$ cat src/rtl/cpu_pkg.sv
// Shared CPU definitions: opcode encoding, fetch FSM states and default widths.
package cpu_pkg;

    localparam int unsigned CPU_DATA_W = 16;
    localparam int unsigned CPU_PC_W   = 10;
    localparam int unsigned OP_W       = 3;

    typedef enum logic [OP_W-1:0] {
        OP_NOP  = 3'b000,
        OP_ADD  = 3'b001,
        OP_SUB  = 3'b010,
        OP_AND  = 3'b011,
        OP_LDM  = 3'b100,
        OP_IADD = 3'b101,
        OP_JMP  = 3'b110,
        OP_HLT  = 3'b111
    } opcode_e;

    typedef enum logic {
        S_FETCH = 1'b0,
        S_IMM   = 1'b1
    } state_e;

    // Opcodes whose word is followed by a 16-bit immediate word.
    function automatic logic is_imm_op(input logic [OP_W-1:0] op);
        return (op == OP_LDM) || (op == OP_IADD);
    endfunction

endpackage

$ cat src/rtl/fetch_stage_if.sv
// Fetch-stage bus: instruction-memory port, pipeline control and IF/ID outputs.
interface fetch_stage_if
    import cpu_pkg::*;
#(
    parameter int unsigned DATA_W = CPU_DATA_W,
    parameter int unsigned PC_W   = CPU_PC_W
);
    logic [PC_W-1:0]   imem_addr;
    logic [DATA_W-1:0] imem_rdata;
    logic              stall;
    logic              redirect_en;
    logic [PC_W-1:0]   redirect_pc;
    logic [DATA_W-1:0] if_instr;
    logic [DATA_W-1:0] if_imm;
    logic [PC_W-1:0]   if_pc;
    logic              if_valid;
    logic [OP_W-1:0]   if_opcode;

    modport master (
        output imem_addr, if_instr, if_imm, if_pc, if_valid, if_opcode,
        input  imem_rdata, stall, redirect_en, redirect_pc
    );

    modport slave (
        input  imem_addr, if_instr, if_imm, if_pc, if_valid, if_opcode,
        output imem_rdata, stall, redirect_en, redirect_pc
    );
endinterface

$ cat src/rtl/pc_reg.sv
// Program counter: reset > redirect > stall > increment (wraps modulo 2^PC_W).
module pc_reg #(
    parameter int unsigned    PC_W     = 10,
    parameter logic [PC_W-1:0] RESET_PC = '0
) (
    input  logic            clk,
    input  logic            rst,
    input  logic            redirect_en_i,
    input  logic [PC_W-1:0] redirect_pc_i,
    input  logic            stall_i,
    output logic [PC_W-1:0] pc_o
);
    logic [PC_W-1:0] pc_q;
    logic [PC_W-1:0] pc_d;

    always_comb begin
        pc_d = pc_q;
        if (redirect_en_i) begin
            pc_d = redirect_pc_i;
        end else if (!stall_i) begin
            pc_d = pc_q + PC_W'(1);
        end
    end

    always_ff @(posedge clk) begin
        if (rst) begin
            pc_q <= RESET_PC;
        end else begin
            pc_q <= pc_d;
        end
    end

    assign pc_o = pc_q;
endmodule

$ cat src/rtl/fetch_stage.sv
// Instruction fetch plus IF/ID register; assembles opcode+immediate word pairs.
module fetch_stage
    import cpu_pkg::*;
#(
    parameter int unsigned DATA_W   = CPU_DATA_W,
    parameter int unsigned PC_W     = CPU_PC_W,
    parameter int unsigned RESET_PC = 0
) (
    input  logic          clk,
    input  logic          rst,
    fetch_stage_if.master bus
);
    logic [PC_W-1:0]   pc;
    logic [DATA_W-1:0] word_c;
    logic [OP_W-1:0]   word_op_c;
    logic [OP_W-1:0]   hold_op_c;

    state_e            state_q;
    logic [DATA_W-1:0] hold_q;
    logic [PC_W-1:0]   hold_pc_q;
    logic [DATA_W-1:0] if_instr_q;
    logic [DATA_W-1:0] if_imm_q;
    logic [PC_W-1:0]   if_pc_q;
    logic              if_valid_q;
    logic [OP_W-1:0]   if_opcode_q;

    pc_reg #(
        .PC_W     (PC_W),
        .RESET_PC (PC_W'(RESET_PC))
    ) u_pc_reg (
        .clk           (clk),
        .rst           (rst),
        .redirect_en_i (bus.redirect_en),
        .redirect_pc_i (bus.redirect_pc),
        .stall_i       (bus.stall),
        .pc_o          (pc)
    );

    assign word_c    = bus.imem_rdata;
    assign word_op_c = word_c[DATA_W-1 -: OP_W];
    assign hold_op_c = hold_q[DATA_W-1 -: OP_W];

    // Fetch FSM and IF/ID register; a redirect squashes any half-built pair.
    always_ff @(posedge clk) begin
        if (rst || bus.redirect_en) begin
            state_q     <= S_FETCH;
            hold_q      <= '0;
            hold_pc_q   <= '0;
            if_instr_q  <= '0;
            if_imm_q    <= '0;
            if_pc_q     <= '0;
            if_valid_q  <= 1'b0;
            if_opcode_q <= OP_NOP;
        end else if (!bus.stall) begin
            case (state_q)
                S_FETCH: begin
                    if (is_imm_op(word_op_c)) begin
                        hold_q      <= word_c;
                        hold_pc_q   <= pc;
                        state_q     <= S_IMM;
                        if_instr_q  <= '0;
                        if_imm_q    <= '0;
                        if_pc_q     <= '0;
                        if_valid_q  <= 1'b0;
                        if_opcode_q <= OP_NOP;
                    end else begin
                        if_instr_q  <= word_c;
                        if_imm_q    <= '0;
                        if_pc_q     <= pc;
                        if_valid_q  <= 1'b1;
                        if_opcode_q <= word_op_c;
                    end
                end
                S_IMM: begin
                    if_instr_q  <= hold_q;
                    if_imm_q    <= word_c;
                    if_pc_q     <= hold_pc_q;
                    if_valid_q  <= 1'b1;
                    if_opcode_q <= hold_op_c;
                    state_q     <= S_FETCH;
                end
                default: state_q <= S_FETCH;
            endcase
        end
    end

    assign bus.imem_addr = pc;
    assign bus.if_instr  = if_instr_q;
    assign bus.if_imm    = if_imm_q;
    assign bus.if_pc     = if_pc_q;
    assign bus.if_valid  = if_valid_q;
    assign bus.if_opcode = if_opcode_q;
endmodule

$ cat src/flat_wrapper.sv
// flat-port wrapper written by rule: the top's interface ports become plain ports
module fetch_stage_flat import cpu_pkg::*;
#(
    parameter int unsigned DATA_W   = CPU_DATA_W,
    parameter int unsigned PC_W     = CPU_PC_W,
    parameter int unsigned RESET_PC = 0
)
  (clk, rst, bus_imem_addr, bus_if_instr, bus_if_imm, bus_if_pc, bus_if_valid, bus_if_opcode, bus_imem_rdata, bus_stall, bus_redirect_en, bus_redirect_pc);
  fetch_stage_if #(.DATA_W(DATA_W), .PC_W(PC_W)) bus_i ();
  input  logic clk;
  input  logic rst;
  output wire logic [$bits(bus_i.imem_addr)-1:0] bus_imem_addr;
  output wire logic [$bits(bus_i.if_instr)-1:0] bus_if_instr;
  output wire logic [$bits(bus_i.if_imm)-1:0] bus_if_imm;
  output wire logic [$bits(bus_i.if_pc)-1:0] bus_if_pc;
  output wire logic [$bits(bus_i.if_valid)-1:0] bus_if_valid;
  output wire logic [$bits(bus_i.if_opcode)-1:0] bus_if_opcode;
  input wire logic [$bits(bus_i.imem_rdata)-1:0] bus_imem_rdata;
  input wire logic [$bits(bus_i.stall)-1:0] bus_stall;
  input wire logic [$bits(bus_i.redirect_en)-1:0] bus_redirect_en;
  input wire logic [$bits(bus_i.redirect_pc)-1:0] bus_redirect_pc;
  assign bus_imem_addr = bus_i.imem_addr;
  assign bus_if_instr = bus_i.if_instr;
  assign bus_if_imm = bus_i.if_imm;
  assign bus_if_pc = bus_i.if_pc;
  assign bus_if_valid = bus_i.if_valid;
  assign bus_if_opcode = bus_i.if_opcode;
  assign bus_i.imem_rdata = bus_imem_rdata;
  assign bus_i.stall = bus_stall;
  assign bus_i.redirect_en = bus_redirect_en;
  assign bus_i.redirect_pc = bus_redirect_pc;
  fetch_stage #(.DATA_W(DATA_W), .PC_W(PC_W), .RESET_PC(RESET_PC)) u_core (.clk(clk), .rst(rst), .bus(bus_i));
endmodule
$ cat config.mk
export PLATFORM = asap7
export DESIGN_NAME = fetch_stage_flat
export DESIGN_NICKNAME = d
export VERILOG_FILES = /design/src/rtl/cpu_pkg.sv /design/src/rtl/fetch_stage_if.sv /design/src/rtl/pc_reg.sv /design/src/rtl/fetch_stage.sv /design/src/flat_wrapper.sv
export SDC_FILE = /design/constraint.sdc
export NUM_CORES = 1
export LEC_CHECK = 0
export BUFFER_PORTS_ARGS = -buffer_cell BUFx4_ASAP7_75t_R
export CAP_MARGIN = 20
export CORE_MARGIN = 1.2
export CORE_UTILIZATION = 40
export CORNER = BC
export CTS_CLUSTER_SIZE = 24
export DETAILED_ROUTE_END_ITERATION = 6
export PLACE_DENSITY = 0.59
export SYNTH_ARGS = -nofsm -noshare
export SYNTH_HDL_FRONTEND = slang
export SYNTH_HIERARCHICAL = 1
export SYNTH_MINIMUM_KEEP_SIZE = 0
export SYNTH_SLANG_ARGS = --single-unit
$ cat constraint.sdc
# times in ps, capacitances in fF
create_clock -name clk -period 190 [get_ports clk]
set_input_delay 19 -clock clk [delete_from_list [all_inputs] [get_ports clk]]
set_output_delay 19 -clock clk [all_outputs]
set_load 2 [all_outputs]
$ cat asap7_excerpts/config.mk
# From asap7/config.mk (excerpt)
# The design's config.mk overrides what is set with ?=.
export DONT_USE_CELLS          = *x1p*_ASAP7* *xp*_ASAP7*
export DONT_USE_CELLS          += SDF* ICG*
export IO_PLACER_H             ?= M4
export IO_PLACER_V             ?= M5
export PLACE_DENSITY ?= 0.60
export MIN_ROUTING_LAYER       ?= M2
export MIN_CLK_ROUTING_LAYER   ?= M4
export MAX_ROUTING_LAYER       ?= M7
$ cat asap7_excerpts/tech.lef
# From asap7/lef/asap7_tech_1x_201209.lef (excerpt)
LAYER M1
  TYPE ROUTING ;
  DIRECTION VERTICAL ;
  PITCH 0.036 ;
  WIDTH 0.018 ;
END M1
LAYER M2
  TYPE ROUTING ;
  DIRECTION HORIZONTAL ;
  WIDTH 0.018 ;
  PITCH 0.045 0.036 ;
END M2
LAYER M3
  TYPE ROUTING ;
  DIRECTION VERTICAL ;
  PITCH 0.036 ;
  WIDTH 0.018 ;
END M3
LAYER M4
  TYPE ROUTING ;
  DIRECTION HORIZONTAL ;
  PITCH 0.048 ;
  WIDTH 0.024 ;
END M4
LAYER M5
  TYPE ROUTING ;
  DIRECTION VERTICAL ;
  PITCH 0.048 ;
  WIDTH 0.024 ;
END M5
LAYER M6
  TYPE ROUTING ;
  DIRECTION HORIZONTAL ;
  PITCH 0.064 ;
  WIDTH 0.032 ;
END M6
LAYER M7
  TYPE ROUTING ;
  DIRECTION VERTICAL ;
  PITCH 0.064 ;
  WIDTH 0.032 ;
  TYPE ROUTING ;
  DIRECTION VERTICAL ;
END M7
# From asap7/lef/asap7sc7p5t_28_R_1x_220121a.lef (excerpt)
SITE asap7sc7p5t
  CLASS CORE ;
  SIZE 0.054 BY 0.270 ;
END asap7sc7p5t
$ cat asap7_excerpts/setRC.tcl
# From asap7/setRC.tcl (excerpt)
# Resistance in kohm and capacitance in fF, per um of wire. Final timing uses extracted values instead.
set_layer_rc -layer M2 -resistance 4.62311E-02 -capacitance 1.84542E-01
set_layer_rc -layer M3 -resistance 3.63251E-02 -capacitance 1.53955E-01
set_layer_rc -layer M4 -resistance 2.03083E-02 -capacitance 1.89434E-01
set_layer_rc -layer M5 -resistance 1.93005E-02 -capacitance 1.71593E-01
set_layer_rc -layer M6 -resistance 1.18619E-02 -capacitance 1.76146E-01
set_layer_rc -layer M7 -resistance 1.25311E-02 -capacitance 1.47030E-01
set_wire_rc -signal -resistance 3.23151E-02 -capacitance 1.73323E-01
set_wire_rc -clock -resistance 5.13971E-02 -capacitance 1.44549E-01
$ cat asap7_excerpts/cells.lib
/* Excerpt of the cell library that the flow read, with its values unchanged. Cells: for some kinds
   of gate, the type with the most total area after synthesis of the first run. It also covers part
   of the worst setup path after synthesis of the first run. Delay tables are given for some arcs of
   that path, cut to the rows and columns near its slews and loads. Where several tables fit an
   arc's edges, the slowest sets its delay; tables that set no delay on this path are left out.
   Units and nominal conditions, the same in each file, are given once. Other cells, attributes and
   tables are omitted. */
/* asap7/lib/NLDM/asap7sc7p5t_AO_RVT_FF_nldm_211120.lib.gz */
library (asap7sc7p5t_AO_RVT_FF_nldm_211120) {
  delay_model : table_lookup;
  capacitive_load_unit (1,ff);
  leakage_power_unit : "1pW";
  time_unit : "1ps";
  voltage_unit : "1V";
  input_threshold_pct_fall : 50;
  input_threshold_pct_rise : 50;
  nom_temperature : 0;
  nom_voltage : 0.77;
  output_threshold_pct_fall : 50;
  output_threshold_pct_rise : 50;
  slew_lower_threshold_pct_fall : 10;
  slew_lower_threshold_pct_rise : 10;
  slew_upper_threshold_pct_fall : 90;
  slew_upper_threshold_pct_rise : 90;
  operating_conditions (PVT_0P77V_0C) {
    process : 1;
    temperature : 0;
    voltage : 0.77;
  }
  cell (AO222x2_ASAP7_75t_R) {
    area : 0.17496;
    leakage_power () {
      value : 140.366;
    }
    pin (Y) {
      direction : output;
      function : "(A1 * A2) + (B1 * B2) + (C1 * C2)";
    }
    pin (A1) {
      direction : input;
      capacitance : 0.612009;
    }
    pin (A2) {
      direction : input;
      capacitance : 0.577875;
    }
    pin (B1) {
      direction : input;
      capacitance : 0.608173;
    }
    pin (B2) {
      direction : input;
      capacitance : 0.561761;
    }
    pin (C1) {
      direction : input;
      capacitance : 0.652363;
    }
    pin (C2) {
      direction : input;
      capacitance : 0.609353;
    }
  }
}
/* asap7/lib/NLDM/asap7sc7p5t_INVBUF_RVT_FF_nldm_220122.lib.gz */
library (asap7sc7p5t_INVBUF_RVT_FF_nldm_211120) {
  lu_table_template (delay_template_7x7_x1) {
    variable_1 : input_net_transition;
    variable_2 : total_output_net_capacitance;
  }
  cell (BUFx6f_ASAP7_75t_R) {
    area : 0.1458;
    pin (Y) {
      direction : output;
      function : "A";
      timing () {
        related_pin : "A";
        timing_sense : positive_unate;
        timing_type : combinational;
        cell_fall (delay_template_7x7_x1) {
          index_1 ("10, 20");
          index_2 ("5.76, 11.52");
          values ( \
            "14.9841, 17.745", \
            "18.0847, 20.795" \
          );
        }
      }
    }
    pin (A) {
      direction : input;
      capacitance : 1.33316;
    }
  }
}
/* asap7/lib/NLDM/asap7sc7p5t_OA_RVT_FF_nldm_211120.lib.gz */
library (asap7sc7p5t_OA_RVT_FF_nldm_211120) {
  lu_table_template (delay_template_7x7_x1) {
    variable_1 : input_net_transition;
    variable_2 : total_output_net_capacitance;
  }
  cell (OA211x2_ASAP7_75t_R) {
    area : 0.11664;
    leakage_power () {
      value : 109.87;
    }
    pin (Y) {
      direction : output;
      function : "(A1 * B * C) + (A2 * B * C)";
      timing () {
        related_pin : "A2";
        timing_sense : positive_unate;
        timing_type : combinational;
        cell_fall (delay_template_7x7_x1) {
          index_1 ("5, 10, 20");
          index_2 ("1.44, 2.88");
          values ( \
            "22.2619, 25.0591", \
            "23.5575, 26.3436", \
            "26.6167, 29.4031" \
          );
        }
      }
    }
    pin (A1) {
      direction : input;
      capacitance : 0.541166;
    }
    pin (A2) {
      direction : input;
      capacitance : 0.570419;
    }
    pin (B) {
      direction : input;
      capacitance : 0.437017;
    }
    pin (C) {
      direction : input;
      capacitance : 0.447261;
    }
  }
}
/* asap7/lib/NLDM/asap7sc7p5t_SIMPLE_RVT_FF_nldm_211120.lib.gz */
library (asap7sc7p5t_SIMPLE_RVT_FF_nldm_250407) {
  lu_table_template (delay_template_7x7) {
    variable_1 : input_net_transition;
    variable_2 : total_output_net_capacitance;
  }
  cell (AND2x4_ASAP7_75t_R) {
    area : 0.1458;
    cell_leakage_power : 182.783;
    leakage_power () {
      value : 182.783;
    }
    pin (Y) {
      direction : output;
      function : "(A * B)";
    }
    pin (A) {
      direction : input;
      capacitance : 1.12829;
    }
    pin (B) {
      direction : input;
      capacitance : 1.0873;
    }
  }
  cell (OR5x1_ASAP7_75t_R) {
    area : 0.11664;
    pin (Y) {
      direction : output;
      function : "(A) + (B) + (C) + (D) + (E)";
      timing () {
        related_pin : "A";
        timing_sense : positive_unate;
        timing_type : combinational;
        cell_fall (delay_template_7x7) {
          index_1 ("20, 40");
          index_2 ("0.72, 1.44, 2.88");
          values ( \
            "28.3299, 31.511, 36.6507", \
            "33.325, 36.5633, 41.723" \
          );
        }
      }
      timing () {
        related_pin : "D";
        timing_sense : positive_unate;
        timing_type : combinational;
        cell_fall (delay_template_7x7) {
          index_1 ("5, 10");
          index_2 ("0.72, 1.44, 2.88");
          values ( \
            "31.0154, 34.1902, 39.3472", \
            "31.9488, 35.1254, 40.2692" \
          );
        }
      }
    }
    pin (A) {
      direction : input;
      capacitance : 0.56734;
    }
    pin (B) {
      direction : input;
      capacitance : 0.522478;
    }
    pin (C) {
      direction : input;
      capacitance : 0.520474;
    }
    pin (D) {
      direction : input;
      capacitance : 0.52088;
    }
    pin (E) {
      direction : input;
      capacitance : 0.561649;
    }
  }
  cell (XNOR2x1_ASAP7_75t_R) {
    area : 0.17496;
    pin (Y) {
      direction : output;
      function : "(A * B) + (!A * !B)";
      timing () {
        related_pin : "B";
        timing_sense : positive_unate;
        timing_type : combinational;
        when : "A";
        cell_fall (delay_template_7x7) {
          index_1 ("10, 20");
          index_2 ("0.72, 1.44");
          values ( \
            "14.4769, 16.2106", \
            "17.4439, 19.1772" \
          );
        }
      }
    }
    pin (A) {
      direction : input;
      capacitance : 1.68122;
    }
    pin (B) {
      direction : input;
      capacitance : 1.69924;
    }
  }
}
/* asap7/lib/NLDM/asap7sc7p5t_SEQ_RVT_FF_nldm_220123.lib */
library (asap7sc7p5t_SEQ_RVT_FF_nldm_220123) {
  lu_table_template (delay_template_7x7) {
    variable_1 : input_net_transition;
    variable_2 : total_output_net_capacitance;
  }
  cell (DFFHQNx1_ASAP7_75t_R) {
    area : 0.2916;
    leakage_power () {
      value : 150.698;
    }
    pin (QN) {
      direction : output;
      function : "IQN";
      timing () {
        related_pin : "CLK";
        timing_sense : non_unate;
        timing_type : rising_edge;
        cell_fall (delay_template_7x7) {
          index_1 ("5, 10");
          index_2 ("2.88, 5.76");
          values ( \
            "41.5655, 50.4255", \
            "43.095, 51.954" \
          );
        }
      }
    }
    pin (CLK) {
      direction : input;
      capacitance : 0.52201;
    }
    pin (D) {
      direction : input;
      capacitance : 0.62135;
    }
    ff (IQN,IQNN) {
      clocked_on : "CLK";
      next_state : "!D";
    }
  }
}
## After elaboration in Yosys (flattened, before gate mapping)

Cells that the tools add are included.
W data, S select, Z words.

| word-level totals | value |
|---|---|
| register bits after elaboration | 83 |
| bits in latches | 0 |
| RAM bits | 0 |
| memory bits (read-only) | 0 |
| input bits | 30 |
| output and inout port bits | 56 |
| word-level logic and storage cells | 31 |
| memories | 0 |

| operators by class | value |
|---|---|
| add/sub/neg operators | 1 |
| multipliers | 0 |
| divide/modulo/power cells | 0 |
| order comparisons | 0 |
| equality and inequality tests | 3 |
| shifts and indexed selects | 0 |
| multiplexer cells | 13 |
| bitwise operators | 2 |
| reduce and logical (&&, ||, !) cells | 3 |

Operators by type and width:

| kind | count |
|---|---|
| $pmux W16 S2 | 2 |
| $mux W10 | 3 |
| $pmux W10 S2 | 1 |
| $mux W16 | 1 |
| $add A10 B1 Y10 const B | 1 |
| $eq A3 B3 Y1 const B | 2 |
| $pmux W3 S2 | 1 |
| $pmux W1 S2 | 2 |
| $mux W3 | 1 |
| $reduce_and A3 Y1 | 1 |
| $logic_or A1 B1 Y1 | 2 |
| $mux W1 | 2 |
| $ne A2 B1 Y1 const B | 1 |
| $not A1 Y1 | 2 |

## Depth between registers and ports, before layout

Gate-level depths: netlist of the first run.

| depth | value |
|---|---|
| depth after elaboration | 4 |
| mapped depth | 7 |
| depth with buffers taken out | 4 |

## Cells and area by module

The synthesis of the first run kept the hierarchy.

By module, submodules not included:

| module | times used | cells an instance | area each (um^2) | seq. area each (um^2) |
|---|---|---|---|---|
| fetch_stage | 1 | 329 | 45.679 | 20.412 |
| pc_reg | 1 | 68 | 8.296 | 2.916 |

## Worst setup path after synthesis of the first run

OpenSTA, ideal clock, no wires.

| timing | value |
|---|---|
| kind | reg-to-reg |
| start | reg u_core.u_pc_reg.pc_q[0], in the netlist u_core/u_pc_reg/pc_o[0] |
| end | reg u_core.u_pc_reg.pc_q[9], in the netlist u_core/u_pc_reg/pc_o[9] |
| setup time | 10.2 ps |
| arrival time | 168.5 ps |
| data required time | 179.8 ps |
| slack | 11.3 ps |
| cell stages (with the launch flop) | 6 |
| path buffers | 1 |
| period minus slack after synthesis | 178.7 ps |
| cells stage by stage | DFFHQNx1 > OR5x1 > BUFx6f > OR5x1 > XNOR2x1 > OA211x2 |

| between the ends | value |
|---|---|
| longest elaborated chain between the ends | 3 |

Ends and longest elaborated chain:

| what | line | source |
|---|---|---|
| start, declared | pc_reg.sv:13 | `logic [PC_W-1:0] pc_q;` |
| start signal, assigned | pc_reg.sv:29 | `pc_q <= pc_d;` |
| $add A10 B1 Y10 | pc_reg.sv:21 | `pc_d = pc_q + PC_W'(1);` |
| $mux W10 | pc_reg.sv:20 | `end else if (!stall_i) begin` |
| $mux W10 | pc_reg.sv:18 | `if (redirect_en_i) begin` |

No other way between the ends. The select of a mux whose other input is x is not followed.
A chain may end at the register's enable or synchronous reset.

## Worst setup path after layout of the first run

| timing | value |
|---|---|
| start | reg u_core.u_pc_reg.pc_q[3], in the netlist u_core/u_pc_reg/pc_o[3] |
| end | reg u_core.u_pc_reg.pc_q[7], in the netlist u_core/u_pc_reg/pc_o[7] |

Same word-level chain as after synthesis.

## The excerpt's cells in the synthesized netlist of the first run

Instances and area:

| cell | count | total area (um^2) |
|---|---|---|
| DFFHQNx1 | 80 | 23.328 |
| AO222x2 | 24 | 4.199 |
| OA211x2 | 29 | 3.383 |
| AND2x4 | 20 | 2.916 |
| BUFx6f | 7 | 1.021 |
| OR5x1 | 2 | 0.233 |
| XNOR2x1 | 1 | 0.175 |
| other types (23) | 234 | 18.721 |
| total | 397 | 53.975 |

## Slew, load and delay along the worst setup path after synthesis of the first run

OpenSTA, ideal clock, no wires.

| start of the path | value |
|---|---|
| kind | reg-to-reg |
| launch clock arrival | 0.0 ps |

Arc by arc:

| cell | pins | edge in and out | slew at the input (ps) | fanout | load (fF) | cell delay (ps) |
|---|---|---|---|---|---|---|
| DFFHQNx1 | CLK->QN | rise->fall | 0.0 | 5 | 4.21 | 44.1 |
| OR5x1 | A->Y | fall->fall | 31.0 | 1 | 1.33 | 33.8 |
| BUFx6f | A->Y | fall->fall | 14.9 | 8 | 6.18 | 16.7 |
| OR5x1 | D->Y | fall->fall | 8.8 | 1 | 1.70 | 35.8 |
| XNOR2x1 | B->Y | fall->fall | 16.8 | 1 | 0.57 | 16.1 |
| OA211x2 | A2->Y | fall->fall | 9.8 | 1 | 0.62 | 21.9 |

| at the end point | value |
|---|---|
| arrival time | 168.5 ps |
| data required time | 179.8 ps |
| slack | 11.3 ps |

==> results_dict.tcl, run 1 <==
set metrics [dict create \
    outcome "finished, final reports clean" \
    pwr-share-comb_pct 13.5 \
    syn_area_um2 54.0 \
    avgSynthCellArea_um2 0.136 \
    arrival_ps 218 \
    path_class "reg -> reg" \
    ctsHtreeMaxLevel 3 \
    power.switching_uw 324 \
    initial_utilization_pct 41.2 \
    grtUsageTotal_pct 6.77 \
    synth_warnings 34 \
    cp-startpoint "u_core/u_pc_reg/pc_o[3]" \
    synth_largest_area_cell "DFFHQNx1" \
    dieWidth_um 14.0 \
    drtIter0Drc 67 \
    rsz0062_at_grt "no" \
    power.leakage_uw 0.0449 \
    synth.area.top_cells "DFFHQNx1 (43%), AO222x2 (7.8%), OA211x2 (6.3%), AND2x4 (5.4%), INVx1 (5.3%)" \
    final-hold-violation-count 0 \
    synthCells 397 \
    place_congestion 0.529 \
    pre_cts_ws_ps 9.68 \
    m4_length_um 71 \
    cts_made_buffers 9 \
    setup_violations 0 \
    end_kind "register" \
    num_vias 3698 \
    n_antenna_cell 0 \
    irDropWorstVdd_mv 6.69 \
    seqPwrFrac_pct 48.2 \
    post-cts-setup-buffer-count 0 \
    clock_path_buffers 2 \
    wl_m3_um 499 \
    fin_setup_tns_ps 0 \
    grt_pass1_vias 3521 \
    finalCriticalPeriod_ps 176 \
    vias_per_cell 6.30 \
    drive_gt1_share_pct 52.7 \
    fp.dieH_um 14.0 \
    synthToLayoutAreaGrowth_pct 24.6 \
    coreArea_um2 131 \
    swShare_pct 23.7 \
    regToRegStartpoint "u_core/u_pc_reg/pc_o[3]" \
    grt_max_degree 41 \
    postCtsHoldBufs 23 \
    cts_tree "done" \
    grt_pass1_wl_um 1710 \
    fin_ws_ps 13.8 \
    max_freq_mhz 5680 \
    path_clk_slew_ps 19 \
    worstMarginPinSlew_ps 73.8 \
    finalWirelength_um 1050 \
    min_path_type "in -> reg" \
    synth_nets 427 \
    cts_root_buf "BUFx4" \
    grt_overflow_total 0 \
    path_max_fanout 5 \
    finalCritPeriodShare_pct 92.7 \
    clock_latency_ps 47 \
    synth_top_area_share_pct 43.2 \
    postCtsResizedCells 0 \
    nNetsFinal 528 \
    dp_hpwl_um 730 \
    finClkSkew_ps 2.75 \
    dieArea_um2 196 \
    cts.sinks 80 \
    wire_per_inst_um 1.79 \
    yosysSeqAreaShare_pct 43.2 \
    route.antenna.remaining_nets 0 \
    critPathRequiredTime_ps 232 \
    drt_pass1_iterations 4 \
    drc 0 \
    io_buffers 85 \
    p_int_uw 1050 \
    ys_ff_latch 80 \
    powerDensity_nw_per_um2 20400 \
    slew_violations 0 \
    start_kind "register" \
    maxCapViolCount 0 \
    hold_path_startpoint "bus_redirect_pc[6]" \
    rows 42 \
    synthDistinctLibCells 30 \
    report.power.total_uw 1370 \
    m2Wirelength_um 443 \
    clkPwrFrac_pct 38.3 \
    slew_headroom_pct 76.9 \
    ioPinCount 86 \
]
## placed cells by master, fill, tap and decap left out, drive strengths merged
cell    netlist  layout
AO221         1       1
BUF          32     136
AO222        24      24
XNOR2         5       5
OR2           4       4
OA21         15      15
OR3           5       5
AND3         17      17
INV          68      70
NAND2        27      27
OAI21         3       3
AO21          5       5
AOI21         2       2
OR4           2       2
AO22          5       5
DFFHQN       80      80
AO32          1       1
AND5          1       1
OA211        29      29
AND2         46      46
NOR2         23      23
OR5           2       2
## final timing paths
path	endpoint	slack, ps	depth (start not counted)
hold / removal	u_core/u_pc_reg/pc_o[6]	2	3
setup / recovery	u_core/u_pc_reg/pc_o[7]	14	5
hold reg to reg	u_core/hold_q[15]	38	1
setup reg to reg	u_core/u_pc_reg/pc_o[7]	14	5
## worst max-delay path: stages (launching register included)
cell and delay (ps):
DFFHQNx1 45, OR5x1 45, BUFx3 22, NOR2x1 10
AND5x1 30, AO221x1 16
## sequential cells by signal, indices dropped and copies added, names as in the netlist
name                  cells
u_core/bus.if_pc         10
u_core/bus.if_valid       1
u_core/u_pc_reg/pc_o     10
u_core/bus.if_imm        16
u_core/bus.if_instr      16
u_core/hold_pc_q         10
u_core/state_q            1
u_core/hold_q            16
## routing by layer
layer / part of all wire [%] / GRT usage, %
M4: 6.7 / 2.33
M2: 42 / 15.2
M3: 47 / 13.0
M7: 0 / 0
M6: 0 / 0
M5: 3.5 / 2.62
## cell families (layout without fill, tap and decap cells)
group                     count (synthesis)  in the layout  synth area share [%]
AOI/OAI and AO/OA                        85             85                  20.5
buffers and inverters                   100            206                  11.7
DFF                                      80             80                  43.2
xor gates and xnor gates                  5              5                  1.51
and+or+nand+nor                         127            127                  23.1
## final cells by class
cell class | count | area (µm²)
inverters | 68 | 3.06
clock buffers | 14 | 2.14
repair buffers | 122 | 11.7
multi-input cells | 217 | 24.4
well taps | 84 | 2.45
fillers | 666 | 63.8
flip-flops and latches | 80 | 23.3
clock inverters | 2 | 0.146
## cells in the mapped netlist
library cell,number
AND2x2,26
AND2x4,20
AND3x1,17
AND5x1,1
AO21x1,5
AO221x1,1
AO222x2,24
AO22x1,5
AO32x1,1
AOI21x1,2
BUFx12f,2
BUFx2,20
BUFx3,3
BUFx6f,7
DFFHQNx1,80
INVx1,66
INVx4,2
NAND2x1,27
NOR2x1,23
OA211x2,29
OA21x2,15
OAI21x1,3
OR2x2,4
OR3x1,4
OR3x4,1
OR4x1,1
OR4x2,1
OR5x1,2
XNOR2x1,1
XNOR2x2,4
## power by group through the flow
| stage | Sequential [µW] | Combinational [µW] | Clock (µW) |
|---|---|---|---|
| after floorplan | 685 | 124 | 0 |
| after global placement | 685 | 175 | 0 |
| after detailed placement | 685 | 175 | 0 |
| after CTS | 661 | 186 | 533 |
| after global routing | 661 | 194 | 550 |
| final | 661 | 185 | 524 |
## metrics by stage
stage | hold WS [ps] | cells | area (µm²) | util, %
CTS | 0.789 | 586 | 67.2 | 51.3
detailed placement | 35.4 | 547 | 63.2 | 48.2
floorplan | 13.7 | 397 | 54.0 | -
global placement | 35.5 | 547 | 63.2 | 48.2
global route | 0.209 | 587 | 67.2 | 51.3
finish | 2.41 | 587 | 67.2 | 51.3
No activity file was read; power rests on OpenSTA's default activity.
==> inputs of run 2 (changes only) <==
--- a/config.mk
+++ b/config.mk
@@ -5,6 +5,7 @@
 export SDC_FILE = /design/constraint.sdc
 export NUM_CORES = 1
 export LEC_CHECK = 0
+export ABC_AREA = 1
 export BUFFER_PORTS_ARGS = -buffer_cell BUFx4_ASAP7_75t_R
 export CAP_MARGIN = 20
 export CORE_MARGIN = 1.2
@@ -12,7 +13,8 @@
 export CORNER = BC
 export CTS_CLUSTER_SIZE = 24
 export DETAILED_ROUTE_END_ITERATION = 6
-export PLACE_DENSITY = 0.59
+export PLACE_DENSITY = 0.73
+export SLEW_MARGIN = 20
 export SYNTH_ARGS = -nofsm -noshare
 export SYNTH_HDL_FRONTEND = slang
 export SYNTH_HIERARCHICAL = 1
==> run 2 against run 1 <==
  * Synthesized cell count increased by 28%
  * Worst setup slack improved by 9.6 ps
  * Sequential cell count unchanged
  * Worst hold slack got worse by 1.0 ps
  * Non-clock buffer count increased by 23
==> results_dict.tcl, run 2 <==
set metrics [dict create \
    place_congestion 0.540 \
    rsz0062_at_grt "no" \
    synth.area.top_cells "DFFHQNx1 (36%), AOI21x1 (15%), AOI22x1 (9.7%), INVx1 (7.6%), NAND3x1 (6.7%)" \
    finClkSkew_ps 3.09 \
    irDropWorstVdd_mv 6.40 \
    rows 46 \
    worstMarginPinSlew_ps 88.2 \
    clock_latency_ps 48 \
    async_flop_share_pct 0 \
    end_kind "output port" \
    route.antenna.remaining_nets 0 \
    coreArea_um2 157 \
    final_area_um2 79.9 \
    finalCritPeriodShare_pct 87.7 \
    path_class "reg -> out" \
    drive_gt1_share_pct 29.4 \
    clock_path_buffers 2 \
    syn_area_um2 64.8 \
    yosysSeqAreaShare_pct 36.0 \
    wire_per_inst_um 1.81 \
    cts_made_buffers 9 \
    slew_headroom_pct 72.5 \
    synth_top_cells_by_count "INVx1 (112), AOI21x1 (84), DFFHQNx1 (80)" \
    final_cell_mix "INVx1 (111), BUFx4 (94), AOI21x1 (84), DFFHQNx1 (80), AOI22x1 (43)" \
    path_clk_slew_ps 18 \
    io_buffers 85 \
    setup_violations 0 \
    slew_violations 0 \
    synthCells 508 \
    critPathRequiredTime_ps 171 \
    avgSynthCellArea_um2 0.128 \
    power.leakage_uw 0.0493 \
    multi_input_area_um2 33.0 \
    synth_top_area_share_pct 36.0 \
    dieArea_um2 229 \
    outcome "finished, final reports clean" \
    synth_largest_area_cell "DFFHQNx1" \
    synth_nets 538 \
    min_path_cells 4 \
    dieWidth_um 15.1 \
    seq_area_um2 23.3 \
    place_area_um2 75.2 \
    grt_max_degree 27 \
    finalWirelength_um 1300 \
    grt_pass1_wl_um 2130 \
    start_kind "register" \
    grt_pass1_vias 4403 \
    num-fill-cells 778 \
    drt_pass1_iterations 2 \
    vias_per_cell 6.26 \
    powerDensity_nw_per_um2 17000 \
    post-synth-top-count-cell "INVx1" \
    synthToLayoutAreaGrowth_pct 23.3 \
    postCtsResizedCells 0 \
    cts_root_buf "BUFx4" \
    initial_utilization_pct 41.3 \
    ys_ff_latch 80 \
    path_max_fanout 4 \
    dp_hpwl_um 973 \
    final-hold-violation-count 0 \
    num_vias 4520 \
    fin_setup_tns_ps 0 \
    grtUsageTotal_pct 7.23 \
    cts.sinks 80 \
    fp.dieH_um 15.1 \
    nNetsFinal 656 \
    arrival_ps 148 \
    drc 0 \
    synth_warnings 34 \
    rr_worst_depth 6 \
    max_freq_mhz 6000 \
    cts_tree "done" \
    ctsHtreeMaxLevel 3 \
    finalCriticalPeriod_ps 167 \
    drtIter0Drc 39 \
    synthDistinctLibCells 25 \
    final_common_cell "INVx1" \
    maxCapViolCount 0 \
    n_antenna_cell 0 \
    min_path_type "in -> reg" \
    yosys_most_used_dff "DFFHQNx1" \
    ioPinCount 86 \
    grt_overflow_total 0 \
]
==> run 2: cell count changes in the layout (fill, tap and decap cells not counted), moves of 16 or more <==
cell     delta
AND2x4     -20
AO222x2    -24
BUFx2      +16
OA211x2    -28
INVx1      +45
AOI21x1    +82
AND2x2     -26
AOI22x1    +43
OAI21x1    +26
NAND3x1    +27
==> run 2: routing by layer <==
metal / GRT usage [%] / wire [µm]
M2: 15.8 / 520
M3: 14.8 / 642
M4: 2.61 / 104
M5: 1.78 / 37
M6: 0 / 0
M7: 0 / 0
==> run 2: worst paths after layout <==
kind,startpoint,endpoint,slack [ps]
worst min register to register,u_core/hold_q[15],u_core/hold_q[15],37
worst min-delay path,bus_imem_rdata[2],u_core/bus.if_imm[2],1
worst max-delay path,u_core/u_pc_reg/pc_o[2],bus_imem_addr[2],23
worst max register to register,u_core/u_pc_reg/pc_o[0],u_core/u_pc_reg/pc_o[7],31
==> run 2: worst max-delay path: stages (launching register included) <==
cell and delay (ps):
DFFHQNx1 50, INVx1 24, BUFx4 25
==> run 2: final cells by class <==
| cell class | count | share of cell area [%] |
|---|---|---|
| multi-input combinational | 275 | 41.3 |
| inverter | 115 | 6.40 |
| clock buffer | 14 | 2.23 |
| sequential | 80 | 29.2 |
| tap | 92 | 3.36 |
| timing repair buffer | 145 | 17.4 |
| clock inverter | 1 | 0.0912 |
==> run 2: metrics by stage <==
| stage | utilization [%] | hold slack [ps] | cells | worst slack [ps] | total power (µW) |
|---|---|---|---|---|---|
| 2_1_floorplan | - | 19.9 | 508 | 41.2 | 852 |
| 6_report | 50.9 | 1.39 | 722 | 23.4 | 1360 |
| 3_3_place_gp | 47.9 | 36.4 | 668 | 30.4 | 915 |
| 3_5_place_dp | 47.9 | 37.1 | 668 | 28.9 | 917 |
| 4_1_cts | 50.4 | 0.137 | 710 | 21.1 | 1360 |
| 5_1_grt | 50.9 | 0.000631 | 722 | 16.9 | 1390 |
==> run 2: cell families after synthesis <==
group	count (synthesis)	share of synthesized area [%]
compound gates	170	32.3
xor+xnor	3	0.765
buf+inv	153	13.1
flops	80	36.0
simple gates	102	17.8
==> run 2: report_power, final <==
part,internal [µW],switching (µW)
logic,98.7,154
clock network,230,220
registers,648,8.34
==> run 2: what timing repair did <==
action | CTS | global route
hold buffers | 27 | 12
setup buffers | 0 | 0
hold endpoints to repair | 37 | 14
setup endpoints to repair | 0 | 0
==> inputs of run 3 (changes only) <==
--- a/config.mk
+++ b/config.mk
@@ -6,13 +6,15 @@
 export NUM_CORES = 1
 export LEC_CHECK = 0
 export ABC_AREA = 1
-export BUFFER_PORTS_ARGS = -buffer_cell BUFx4_ASAP7_75t_R
+export BUFFER_PORTS_ARGS = -buffer_cell BUFx2_ASAP7_75t_R
 export CAP_MARGIN = 20
 export CORE_MARGIN = 1.2
 export CORE_UTILIZATION = 40
 export CORNER = BC
+export CTS_BUF_LIST = BUFx16f_ASAP7_75t_R
 export CTS_CLUSTER_SIZE = 24
 export DETAILED_ROUTE_END_ITERATION = 6
+export HOLD_SLACK_MARGIN = 10.0
 export PLACE_DENSITY = 0.73
 export SLEW_MARGIN = 20
 export SYNTH_ARGS = -nofsm -noshare
==> run 3 against run 2 <==
  * Clock skew down 0.37 ps
  * Sequential share of layout area up 0.44 points
  * Largest cell class unchanged
  * Largest power group is now the clock network
  * Worst setup slack better by 12 ps
  * Critical path type is now reg -> reg
  * Count of clock-buffer cells in the layout down 4
==> results_dict.tcl, run 3 (same netlist as run 2, synthesis figures left out) <==
set metrics [dict create \
    outcome "finished, final reports clean" \
    grtUsageTotal_pct 7.42 \
    slew_violations 0 \
    dp_hpwl_um 974 \
    crit_slowest_cell "DFFHQNx1" \
    n_antenna_cell 0 \
    cts_root_buf "BUFx16f" \
    path_max_fanout 5 \
    start_kind "register" \
    hold_slack_ps 11.7 \
    path_class "reg -> reg" \
    drive_gt1_share_pct 28.6 \
    finalCritPeriodShare_pct 81.2 \
    dieWidth_um 15.1 \
    drc 0 \
    wl_m3_um 638 \
    dp.cells 667 \
    path_buf_inv 1 \
    pwr-share-comb_pct 14.1 \
    dieArea_um2 229 \
    maxCapViolCount 0 \
    max_freq_mhz 6480 \
    synthToLayoutAreaGrowth_pct 21.5 \
    clock_path_buffers 2 \
    r2r_setup_slack_ps 36 \
    m4_length_um 104 \
    rsz0062_at_grt "no" \
    post-cts-setup-buffer-count 0 \
    fin_setup_tns_ps 0 \
    grt_max_degree 35 \
    m2Wirelength_um 543 \
    min_path_cells 4 \
    num_vias 4551 \
    nNetsFinal 650 \
    clock_latency_ps 37 \
    cpPeakStageDelay_ps 46 \
    finalCriticalPeriod_ps 154 \
    initial_utilization_pct 41.3 \
    clkPwrFrac_pct 46.2 \
    setup_violations 0 \
    pre_cts_ws_ps 20.1 \
    grt_pass1_wl_um 2190 \
    end_kind "register" \
    worstMarginPinSlew_ps 71.9 \
    ctsHtreeMaxLevel 3 \
    swShare_pct 26.6 \
    p_int_uw 1230 \
    path_clk_slew_ps 9 \
    finClkSkew_ps 2.72 \
    slew_headroom_pct 77.5 \
    cts_tree "done" \
    finalWirelength_um 1330 \
    postCtsResizedCells 0 \
    min_path_type "in -> reg" \
    final_common_cell "BUFx2" \
    drt_pass1_iterations 4 \
    worst-path-stages 7 \
    cpLargestDelayFamily "simple AND/OR/NAND/NOR gates" \
    wire_per_inst_um 1.85 \
    ioPinCount 86 \
    place_congestion 0.530 \
    vias_per_cell 6.35 \
    route.antenna.remaining_nets 0 \
    cts.sinks 80 \
    power.switching_uw 444 \
    fin_cells 717 \
    arrival_ps 183 \
    coreArea_um2 157 \
    power.leakage_uw 0.0481 \
    rr_worst_depth 7 \
    fp.dieH_um 15.1 \
    cts_made_buffers 9 \
    seqPwrFrac_pct 39.8 \
    postCtsHoldBufs 33 \
    io_buffers 85 \
    crit_chain "NOR2x2 > NAND2x2 > NOR2x2 > AOI21x1 > OAI21x1 > AOI21x1 > BUFx2" \
    fin_ws_ps 35.7 \
    grt_pass1_vias 4448 \
    rows 46 \
    critPathRequiredTime_ps 219 \
    drtIter0Drc 34 \
    grt_overflow_total 0 \
    final_cell_mix "BUFx2 (119), INVx1 (112), AOI21x1 (84), DFFHQNx1 (80), AOI22x1 (43)" \
    final-hold-violation-count 0 \
    irDropWorstVdd_mv 7.21 \
    powerDensity_nw_per_um2 21200 \
]
[run 3: cell count changes in the layout (fill, tap and decap cells not counted), sizes merged]
cell	before	now
BUF	159	149
INV	116	121
[run 3: metal layers]
| metal | vias to the layer above | global-route usage (%) |
|---|---|---|
| M1 | 1845 | - |
| M2 | 2445 | 16.8 |
| M3 | 211 | 14.6 |
| M4 | 48 | 2.43 |
| M5 | 2 | 2.12 |
| M6 | 0 | 0 |
| M7 | - | 0 |
[run 3: final timing paths]
path / to / start
max: u_core/u_pc_reg/pc_o[8] / u_core/u_pc_reg/pc_o[0]
min: u_core/bus.if_imm[12] / bus_imem_rdata[12]
max reg2reg: u_core/u_pc_reg/pc_o[8] / u_core/u_pc_reg/pc_o[0]
min reg2reg: u_core/hold_q[15] / u_core/hold_q[15]
[run 3: final cells by class]
| class | count | area, µm² |
|---|---|---|
| Clock buffer | 10 | 3.21 |
| Multi-Input combinational cell | 275 | 33.0 |
| Inverter | 115 | 5.12 |
| Timing Repair Buffer | 139 | 11.0 |
| Tap cell | 92 | 2.68 |
| Clock inverter | 6 | 0.394 |
| Fill cell | 767 | 78.2 |
| Sequential cell | 80 | 23.3 |
[run 3: power by group through the flow]
stage,sequential (µW),clock [µW],combinational [µW]
floorplan,680,0,172
detailed placement,680,0,221
finish,664,771,235
global route,663,798,247
global placement,680,0,219
CTS,665,778,236
[run 3: through the flow]
stage               power [µW]  cell area [µm²]  utilization (%)
global route              1710             78.7             50.2
finish                    1670             78.7             50.2
CTS                       1680             78.7             50.1
global placement           899             72.7             46.3
floorplan                  852             64.8                -
detailed placement         901             72.7             46.3
[run 3: worst reg2reg max path: stages, from the launching register on]
cell	delay, ps
DFFHQNx1	46
NOR2x2	21
NAND2x2	22
NOR2x2	14
AOI21x1	11
OAI21x1	9
AOI21x1	9
BUFx2	14
